## src/rtl/fun_dispatch.sv

```systemverilog
// -----------------------------------------------------------------------------
// fun_dispatch
// Operand-queue front end for the fun core (result = a^2 + cbrt(b)).
// Incoming (a,b) pairs are buffered in a small FIFO. They are issued one at a
// time over fun's start/busy handshake. Each 16-bit result is captured with a
// sequence tag and presented on a valid/ready port.
//
// Ports
//   clk_i        : clock, rising edge
//   rst_i        : synchronous reset, active-low
//   in_valid_i   : operand pair valid
//   in_ready_o   : FIFO not full
//   in_a_i/in_b_i: operands (a squared, b cube-rooted by fun)
//   fun_start_o  : one-cycle start pulse to fun
//   fun_a_o/_b_o : registered operands to fun, held from pop to next pop
//   fun_busy_i   : fun busy_o
//   fun_result_i : fun result
//   res_valid_o  : result register occupied
//   res_ready_i  : consumer accepts result
//   res_data_o   : captured result
//   res_tag_o    : sequence tag of the job that produced res_data_o
//   level_o      : FIFO occupancy
//   err_o        : sticky protocol error (fun never went busy after a start)
// -----------------------------------------------------------------------------
module fun_dispatch #(
    parameter int DEPTH = 4,
    parameter int TAG_W = 8
) (
    input  logic                       clk_i,
    input  logic                       rst_i,
    input  logic                       in_valid_i,
    output logic                       in_ready_o,
    input  logic [7:0]                 in_a_i,
    input  logic [7:0]                 in_b_i,
    output logic                       fun_start_o,
    output logic [7:0]                 fun_a_o,
    output logic [7:0]                 fun_b_o,
    input  logic                       fun_busy_i,
    input  logic [15:0]                fun_result_i,
    output logic                       res_valid_o,
    input  logic                       res_ready_i,
    output logic [15:0]                res_data_o,
    output logic [TAG_W-1:0]           res_tag_o,
    output logic [$clog2(DEPTH):0]     level_o,
    output logic                       err_o
);

    localparam int PTR_W = $clog2(DEPTH);
    localparam int LVL_W = PTR_W + 1;

    localparam logic [PTR_W-1:0] PTR_ONE  = {{(PTR_W-1){1'b0}}, 1'b1};
    localparam logic [LVL_W-1:0] LVL_ZERO = {LVL_W{1'b0}};
    localparam logic [LVL_W-1:0] LVL_ONE  = {{(LVL_W-1){1'b0}}, 1'b1};
    localparam logic [LVL_W-1:0] LVL_FULL = LVL_W'(DEPTH);
    localparam logic [TAG_W-1:0] TAG_ONE  = {{(TAG_W-1){1'b0}}, 1'b1};

    typedef enum logic [1:0] {
        S_IDLE  = 2'd0,
        S_START = 2'd1,
        S_WAIT  = 2'd2
    } state_t;

    state_t             state_r;
    state_t             state_next_s;

    logic [7:0]         mem_a_r [DEPTH];
    logic [7:0]         mem_b_r [DEPTH];
    logic [PTR_W-1:0]   wr_ptr_r;
    logic [PTR_W-1:0]   rd_ptr_r;
    logic [LVL_W-1:0]   level_r;
    logic [LVL_W-1:0]   level_next_s;
    logic               in_ready_r;

    logic               fun_start_r;
    logic [7:0]         fun_a_r;
    logic [7:0]         fun_b_r;
    logic [TAG_W-1:0]   tag_cnt_r;
    logic [TAG_W-1:0]   job_tag_r;
    logic               first_wait_r;

    logic               res_valid_r;
    logic [15:0]        res_data_r;
    logic [TAG_W-1:0]   res_tag_r;
    logic               err_r;

    logic               push_s;
    logic               issue_s;
    logic               capture_s;
    logic               err_set_s;

    // in_ready_r is the registered "not full" flag, so push never overfills
    assign push_s = in_valid_i && in_ready_r;

    // FSM next state and issue/capture/error decisions
    always_comb begin
        state_next_s = state_r;
        issue_s      = 1'b0;
        capture_s    = 1'b0;
        err_set_s    = 1'b0;
        case (state_r)
            S_IDLE: begin
                // fun may still read busy after reset; wait until it is idle
                if ((level_r != LVL_ZERO) && !fun_busy_i) begin
                    issue_s      = 1'b1;
                    state_next_s = S_START;
                end else begin
                    state_next_s = S_IDLE;
                end
            end
            S_START: begin
                state_next_s = S_WAIT;
            end
            S_WAIT: begin
                // fun should be busy on the first edge after the start pulse
                if (first_wait_r && !fun_busy_i) begin
                    err_set_s = 1'b1;
                end else begin
                    err_set_s = 1'b0;
                end
                if (!fun_busy_i && (!res_valid_r || res_ready_i)) begin
                    capture_s    = 1'b1;
                    state_next_s = S_IDLE;
                end else begin
                    state_next_s = S_WAIT;
                end
            end
            default: begin
                state_next_s = S_IDLE;
            end
        endcase
    end

    // FIFO occupancy after this edge's push and pop
    always_comb begin
        level_next_s = level_r;
        case ({push_s, issue_s})
            2'b10:   level_next_s = level_r + LVL_ONE;
            2'b01:   level_next_s = level_r - LVL_ONE;
            default: level_next_s = level_r;
        endcase
    end

    // FIFO storage and pointers
    always_ff @(posedge clk_i) begin
        if (!rst_i) begin
            for (int i = 0; i < DEPTH; i++) begin
                mem_a_r[i] <= 8'd0;
                mem_b_r[i] <= 8'd0;
            end
            wr_ptr_r   <= {PTR_W{1'b0}};
            rd_ptr_r   <= {PTR_W{1'b0}};
            level_r    <= LVL_ZERO;
            in_ready_r <= 1'b1;
        end else begin
            if (push_s) begin
                mem_a_r[wr_ptr_r] <= in_a_i;
                mem_b_r[wr_ptr_r] <= in_b_i;
                wr_ptr_r          <= wr_ptr_r + PTR_ONE;
            end
            if (issue_s) begin
                rd_ptr_r <= rd_ptr_r + PTR_ONE;
            end
            level_r    <= level_next_s;
            in_ready_r <= (level_next_s != LVL_FULL);
        end
    end

    // FSM state, issue-side registers and job tagging
    always_ff @(posedge clk_i) begin
        if (!rst_i) begin
            state_r      <= S_IDLE;
            fun_start_r  <= 1'b0;
            fun_a_r      <= 8'd0;
            fun_b_r      <= 8'd0;
            tag_cnt_r    <= {TAG_W{1'b0}};
            job_tag_r    <= {TAG_W{1'b0}};
            first_wait_r <= 1'b0;
        end else begin
            state_r      <= state_next_s;
            // start pulse is high exactly for the S_START cycle
            fun_start_r  <= issue_s;
            first_wait_r <= (state_r == S_START);
            if (issue_s) begin
                fun_a_r   <= mem_a_r[rd_ptr_r];
                fun_b_r   <= mem_b_r[rd_ptr_r];
                job_tag_r <= tag_cnt_r;
                tag_cnt_r <= tag_cnt_r + TAG_ONE;
            end
        end
    end

    // Result register, output handshake and sticky error flag
    always_ff @(posedge clk_i) begin
        if (!rst_i) begin
            res_valid_r <= 1'b0;
            res_data_r  <= 16'd0;
            res_tag_r   <= {TAG_W{1'b0}};
            err_r       <= 1'b0;
        end else begin
            if (capture_s) begin
                res_valid_r <= 1'b1;
                res_data_r  <= fun_result_i;
                res_tag_r   <= job_tag_r;
            end else if (res_ready_i) begin
                res_valid_r <= 1'b0;
            end
            if (err_set_s) begin
                err_r <= 1'b1;
            end
        end
    end

    assign in_ready_o  = in_ready_r;
    assign fun_start_o = fun_start_r;
    assign fun_a_o     = fun_a_r;
    assign fun_b_o     = fun_b_r;
    assign res_valid_o = res_valid_r;
    assign res_data_o  = res_data_r;
    assign res_tag_o   = res_tag_r;
    assign level_o     = level_r;
    assign err_o       = err_r;

endmodule

```

## config.mk

```make
export PLATFORM = ihp-sg13g2
export DESIGN_NAME = fun_dispatch
export DESIGN_NICKNAME = d
export VERILOG_FILES = /design/src/rtl/fun_dispatch.sv
export SDC_FILE = /design/constraint.sdc
export NUM_CORES = 1
export LEC_CHECK = 0
export BUFFER_PORTS_ARGS = -buffer_cell sg13g2_buf_2
export CAP_MARGIN = 20
export CORE_AREA = 18 18 170 173
export DETAILED_ROUTE_END_ITERATION = 6
export DIE_AREA = 0 0 188 191
export GPL_ROUTABILITY_DRIVEN = 0
export PLACE_DENSITY = 0.77
export SYNTH_ARGS = -nofsm -noshare
export SYNTH_HDL_FRONTEND = slang
export SYNTH_SLANG_ARGS = --single-unit
```

## constraint.sdc

```tcl
create_clock -name clk_i -period 1.7 [get_ports clk_i]
set_clock_uncertainty 0.2 [all_clocks]
set_input_delay 0.51 -clock clk_i [delete_from_list [all_inputs] [get_ports clk_i]]
set_output_delay 0.51 -clock clk_i [all_outputs]
set_load 0.03 [all_outputs]
```

==> reports/metrics.yaml, run 1 <==
status: "finished with violations"
violations: "fanout limit"
cts_resized: 0
max-slew-margin-rel: 0.8889
via_per_inst: 5.295
post-place-ws_ns: 0.04439
worstPathArrival_ns: 0.79
peakVddDrop_mv: 9.218
placed_area_um2: 13100
wl_per_cell_um: 23.23
core_um2: 22930
clkLatencyLatePin_ns: 0.36
ys_seq_area_frac: 0.5802
post-route-util: 0.6383
syn_area_um2: 11310
post-cts-setup-buffer-count: 0
leakagePower_nw: 610.3
clock-root-buffer: "buf_8"
wl_mm: 21.44
yosysWarnings: 1
start_kind: "flop"
power.density_nw_per_um2: 646.8
ys_types: 30
hold_viol: 0
initial_utilization: 0.4934
cts_sinks: 134
first_pass_iters: 4
die_x_um: 188
hold_ws_ns: 0.08570
ys_ff_latch: 134
grtUsageTotal: 0.08231
num_antenna_cells: 0
drv_cap: 0
grt_max_degree: 17
max_freq_mhz: 665.3
layout_min_cycle_time_ns: 1.503
timing.critical_path.buf_inv: 1
fin_setup_tns_ns: 0
cts_buffer_depth: 3
path_clk_slew_ns: 0.02
tightest_slew_ns: 0.2785
finalWorstSetupSlack_ns: 0.1968
yosysTopAreaCellShare: 0.5802
finalSetupViolCount: 0
max_stage_delay_ns: 0.26
cp.required_ns: 0.99
hold_path.class: "reg -> reg"
antenna_found_initial: 0
synthCells: 628
cp_top_family: "flip-flops"
syn_to_final_growth_pct: 29.38
period_share: 0.8842
htreeDepth: 5
criticalPathCategory: "reg -> out"
slew_violations: 0
overflow: 0
place_hpwl_mm: 15.57
syn_avg_cell_area_um2: 18.02
ctsHoldBuffers: 0
slowest_stage: "dfrbpq_1"
cp_cell_sequence: "buf_2"
portBuffers: 83
grt_setup_unrepaired: "false"
crit_fanout: 8
drc_errors: 0
drive_gt1_frac: 0.1733
die_area_um2: 35910
pin_count: 84
die_h_um: 191
cts_buffers: 49
vias: 4887
grt_pass1_vias: 5170
drv_fanout: 1
fin_area_um2: 14640
synth_top_cell_by_area: "dfrbpq_1"
worstSetupEndpointType: "primary output"
drt_iter0_markers: 254
n_tap_cell: 0
num_rows: 40
synthTopCellsByArea: "dfrbpq_1 (58%), nand2_1 (7.9%), o21ai_1 (6.8%), mux4_1 (5.4%), nand3_1 (3.0%)"
ant_nets: 0
fin_nets: 956
cts_tree: "done"
grt_pass1_wl_mm: 34.32
-- where the power goes --
group	internal, mW	switching (mW)
Clock	2.79	1.14
Combinational	0.456	0.469
Sequential	4.50	0.103
-- cell usage in the layout (no fill, tap or decap), drive strengths merged, types with 5 or more instances in the layout --
master	Yosys	routed
buf	48	204
dfrbpq	134	134
tiehi	1	134
nand2	123	123
o21ai	85	85
inv	57	63
nand3	37	37
a21oi	36	36
nand2b	27	27
nor2	20	20
mux4	16	16
xnor2	13	13
nor3	9	9
nand4	5	5
-- area by class of cell --
type | instances | area [um2]
Fill cell | 1131 | 8295
Sequential cell | 134 | 6565
Multi-Input combinational cell | 388 | 3881
Clock buffer | 49 | 1504
Timing Repair Buffer | 155 | 1374
Tie cell | 134 | 972.5
Inverter | 57 | 310.3
Clock inverter | 6 | 32.66
-- layer usage --
layer   wire [um]  vias up  track usage
Metal5          3        -            0
Metal4        440        2     0.001383
Metal3       8723       71       0.1198
Metal2      12280     2164       0.2211
Metal1          -     2650            -
-- synth_stat cells --
cell and count:
inv_1 57, a21oi_2 1, a21o_1 1, xnor2_1 13
tiehi 1, a21oi_1 35, and2_1 3, or2_1 1
buf_4 8, nor3_1 4, a221oi_1 1, nand2_1 123
nand2b_1 27, nor2b_1 2, buf_2 17, mux4_1 16
nand3_1 37, and3_1 1, buf_1 16, nor2_1 20
buf_8 7, nand4_1 5, dfrbpq_1 134, a22oi_1 1
nor4_1 4, or3_1 1, nand3b_1 1, nor3_2 5
o21ai_1 85, or4_1 1
-- registers in the layout (all words and copies together), names as in the netlist --
register and flops:
state_r 2, level_o 3, res_tag_o 8, wr_ptr_r 2, in_ready_o 1, res_valid_o 1
first_wait_r 1, err_o 1, job_tag_r 8, res_data_o 16, fun_b_o 8, fun_a_o 8
tag_cnt_r 8, mem_b_r 32, fun_start_o 1, mem_a_r 32, rd_ptr_r 2
-- per-stage QoR --
stage / cells / power (mW)
after floorplan: 761 / 5.353
after global placement: 868 / 5.528
final: 923 / 9.468
after global routing: 923 / 9.755
after detailed placement: 868 / 5.542
after CTS: 923 / 9.498
-- worst paths after layout --
path | startpoint | end | slack [ns] | cells past startpoint
min | mem_a_r[1][6] | mem_a_r[1][6] | 0.09 | 2
min reg2reg | mem_a_r[1][6] | mem_a_r[1][6] | 0.09 | 2
max reg2reg | wr_ptr_r[0] | mem_a_r[3][2] | 0.30 | 5
max | level_o[1] | level_o[1] | 0.20 | 1
-- logic make-up after synthesis --
family                    Yosys count  share of synthesized area
DFF                               134                     0.5802
buffers and inverters             105                    0.07617
xor gates and xnor gates           13                    0.01668
other                               1                  0.0006414
and+or+nand+nor                   235                     0.1716
muxes                              16                    0.05388
AOI/OAI and AO/OA                 124                     0.1009
No activity file was read; power rests on OpenSTA's default activity.
==> run 2: changes to the inputs <==
--- a/config.mk
+++ b/config.mk
@@ -7,9 +7,9 @@
 export LEC_CHECK = 0
 export BUFFER_PORTS_ARGS = -buffer_cell sg13g2_buf_2
 export CAP_MARGIN = 20
-export CORE_AREA = 18 18 170 173
+export CORE_AREA = 18 18 188 157
 export DETAILED_ROUTE_END_ITERATION = 6
-export DIE_AREA = 0 0 188 191
+export DIE_AREA = 0 0 206 175
 export GPL_ROUTABILITY_DRIVEN = 0
 export PLACE_DENSITY = 0.77
 export SYNTH_ARGS = -nofsm -noshare
==> reports/metrics.yaml, run 2 (synthesized netlist as in run 1, its figures left out) <==
status: "finished with violations"
violations: "fanout limit"
cp_top_family: "flip-flops"
fin_setup_tns_ns: 0
drive_gt1_frac: 0.1723
num_antenna_cells: 0
cts_sinks: 134
metal4_length_um: 408
num_rows: 36
wl_metal3_mm: 8.927
max-slew-margin-rel: 0.8879
pin_count: 84
cts_resized: 0
slowest_stage: "dfrbpq_1"
leakagePower_nw: 621.6
clock-root-buffer: "buf_8"
peakVddDrop_mv: 10.05
cp_cell_sequence: "buf_2"
antenna_found_initial: 0
via_per_inst: 5.272
post-route-util: 0.6363
period_share: 0.8895
portBuffers: 83
fin_nets: 956
overflow: 0
first_pass_iters: 4
drc_errors: 0
post-place-ws_ns: 0.03841
wl_metal2_mm: 11.79
drv_fanout: 1
max_stage_delay_ns: 0.26
ctsHoldBuffers: 0
finalWorstSetupSlack_ns: 0.1879
slew_violations: 0
vias: 4866
grtUsageTotal: 0.07979
ant_nets: 0
layout_min_cycle_time_ns: 1.512
tightest_slew_ns: 0.2810
grt_max_degree: 17
worstSetupEndpointType: "primary output"
die_area_um2: 36050
wl_mm: 21.14
initial_utilization: 0.4907
start_kind: "flop"
worstPathArrival_ns: 0.80
cts_buffer_depth: 3
max_freq_mhz: 661.3
core_um2: 23060
die_x_um: 206
drt_iter0_markers: 239
n_tap_cell: 0
cts_buffers: 49
crit_fanout: 8
hold_path.class: "reg -> reg"
cp.required_ns: 0.99
timing.critical_path.buf_inv: 1
grt_pass1_wl_mm: 33.17
clkLatencyLatePin_ns: 0.37
htreeDepth: 5
die_h_um: 175
criticalPathCategory: "reg -> out"
drv_cap: 0
hold_viol: 0
finalSetupViolCount: 0
final_cell_mix: "dfrbpq_1 (134), tiehi (134), nand2_1 (123)"
path_clk_slew_ns: 0.02
grt_setup_unrepaired: "false"
power.density_nw_per_um2: 647.7
grt_pass1_vias: 5058
wl_per_cell_um: 22.90
hold_ws_ns: 0.08120
place_hpwl_mm: 15.35
syn_to_final_growth_pct: 29.67
cts_tree: "done"
post-cts-setup-buffer-count: 0
nFillCells: 1121
[run 2: path summary, 6_finish.rpt]
kind,start,to,slack (ns),cells after the start
setup / recovery,level_o[1],level_o[1],0.19,1
hold / removal,err_o,err_o,0.08,2
setup reg to reg,level_o[1],job_tag_r[7],0.29,7
hold reg to reg,err_o,err_o,0.08,2
[run 2: area by class of cell]
class,count,area (um2),share of cell area
flip-flops and latches,134,6565,0.4474
tie cells,134,972.5,0.06629
clock buffers,49,1504,0.1025
inverters,57,310.3,0.02115
multi-input cells,388,3881,0.2645
repair buffers,155,1406,0.09584
clock inverters,6,32.66,0.002226
[run 2: metal layers]
metal | share of wire | GRT usage | up-vias
Metal3 | 0.42 | 0.1247 | 62
Metal4 | 0.019 | 0 | 2
Metal2 | 0.56 | 0.2027 | 2151
Metal1 | - | - | 2651
Metal5 | 0.00052 | 0 | -
[run 2: where the power goes]
group          internal, mW  switching (mW)  total [mW]
registers              4.50          0.0987        4.60
logic                 0.464           0.477       0.941
clock network          2.79            1.17        3.96
total                  7.76            1.74        9.50
[run 2: worst register-to-register path, stage by stage, from the launching register on]
cell and delay [ns]:
dfrbpq_1 0.26, nor3_2 0.10, buf_1 0.13, nor2_1 0.09
buf_1 0.11, buf_1 0.18, nand2_1 0.11, a21oi_1 0.09
[run 2: metrics by stage]
stage / instances / area (um2) / total power [mW]
after floorplan: 761 / 12280 / 5.353
after global placement: 868 / 13130 / 5.551
after detailed placement: 868 / 13130 / 5.566
after CTS: 923 / 14670 / 9.530
after global routing: 923 / 14670 / 9.797
final: 923 / 14670 / 9.502
==> run 3: changes to the inputs <==
--- a/config.mk
+++ b/config.mk
@@ -8,6 +8,7 @@
 export BUFFER_PORTS_ARGS = -buffer_cell sg13g2_buf_2
 export CAP_MARGIN = 20
 export CORE_AREA = 18 18 188 157
+export CTS_BUF_LIST = sg13g2_buf_8
 export DETAILED_ROUTE_END_ITERATION = 6
 export DIE_AREA = 0 0 206 175
 export GPL_ROUTABILITY_DRIVEN = 0
==> reports/metrics.yaml, run 3 (synthesized netlist as in run 1, its figures left out) <==
pin_count: 84
max_freq_mhz: 691.9
rr_endpoint: "fun_b_o[4]"
drive_gt1_frac: 0.1723
ant_nets: 0
cp-startpoint: "level_o[1]"
cts_sinks: 134
start_kind: "flop"
post-route-util: 0.6212
grtUsageTotal: 0.07860
die_h_um: 175
highest_layer: "Metal4"
period_share: 0.8502
post-cts-setup-buffer-count: 0
crit_fanout: 8
wl_per_cell_um: 22.56
violations: "fanout limit"
grt_setup_unrepaired: "false"
whs_endpoint: "err_o"
rr_worst_depth: 5
holdPathStages: 2
tightest_slew_ns: 0.2777
hold_viol: 0
wl_mm: 20.82
first_pass_iters: 4
cts_tree: "done"
cts_buffer_depth: 3
slowest_stage: "dfrbpq_1"
initial_utilization: 0.4907
cts_buffers: 49
path_clk_slew_ns: 0.02
clkLatencyLatePin_ns: 0.30
layout_min_cycle_time_ns: 1.445
worstPathArrival_ns: 0.74
n_tap_cell: 0
criticalPathCategory: "reg -> out"
final_cell_mix: "dfrbpq_1 (134), tiehi (134), nand2_1 (123)"
grt_max_degree: 17
place_hpwl_mm: 15.35
cp_cell_sequence: "buf_2"
die_x_um: 206
slew_violations: 0
status: "finished with violations"
r2r_slack_ns: 0.30
metal4_length_um: 427
cp.required_ns: 0.99
via_per_inst: 5.259
fin_nets: 956
antenna_found_initial: 0
power.density_nw_per_um2: 608.2
max_stage_delay_ns: 0.26
syn_to_final_growth_pct: 26.59
finalSetupViolCount: 0
drt_iter0_markers: 234
ctsHoldBuffers: 0
num_antenna_cells: 0
timing.critical_path.buf_inv: 1
overflow: 0
vias: 4854
drv_cap: 0
portBuffers: 83
hp-start: "err_o"
fin_setup_tns_ns: 0
grt_pass1_vias: 5044
worstSetupEndpointType: "primary output"
drc_errors: 0
wl_metal3_mm: 8.823
cts_resized: 0
drv_fanout: 1
reg2reg_from: "level_o[1]"
die_area_um2: 36050
wl_metal2_mm: 11.57
num_rows: 36
htreeDepth: 5
clock-root-buffer: "buf_8"
hold_path.class: "reg -> reg"
leakagePower_nw: 628.0
peakVddDrop_mv: 9.589
max-slew-margin-rel: 0.8892
cp_top_family: "flip-flops"
grt_pass1_wl_mm: 32.67
core_um2: 23060
run 3: where the power goes:
part	internal [mW]	switching, mW
clock	2.11	1.06
sequential	4.50	0.0982
combinational	0.464	0.475
run 3: metrics by stage:
stage          worst slack, ns  instance area, um2  hold slack [ns]  instances  power, mW
3_3_place_gp           0.08983               13130          0.07208        868      5.551
5_1_grt                 0.1516               14320          0.08833        923      8.993
2_1_floorplan           0.1960               12280          0.06207        761      5.353
3_5_place_dp           0.03841               13130          0.07671        868      5.566
6_report                0.2547               14320          0.07820        923      8.710
4_1_cts                 0.2365               14320          0.08407        923      8.731
run 3: worst max-delay path by stage:
stage                                to  slack (ns)  cells after the start
after floorplan           mem_a_r[1][0]        0.20                      8
after global placement       fun_b_o[5]        0.09                      6
after detailed placement     fun_b_o[5]        0.04                      6
after CTS                    level_o[1]        0.24                      1
after global routing         fun_b_o[4]        0.15                      6
final                        level_o[1]        0.25                      1
run 3: tightest hold or removal path: stages (launching register included):
cell	delay [ns]
dfrbpq_1	0.17
a21oi_1	0.04
nor2_1	0.03
run 3: routing by layer:
layer | track usage | vias up
Metal1 | - | 2648
Metal2 | 0.1981 | 2133
Metal3 | 0.1241 | 73
Metal4 | 0 | 0
Metal5 | 0 | -
run 3: final cells by class:
class                           count  area (um2)
Fill cell                        1169        8735
Sequential cell                   134        6565
Multi-Input combinational cell    388        3881
Timing Repair Buffer              155        1406
Clock buffer                       49        1156
Tie cell                          134       972.5
Inverter                           57       310.3
Clock inverter                      6       32.66
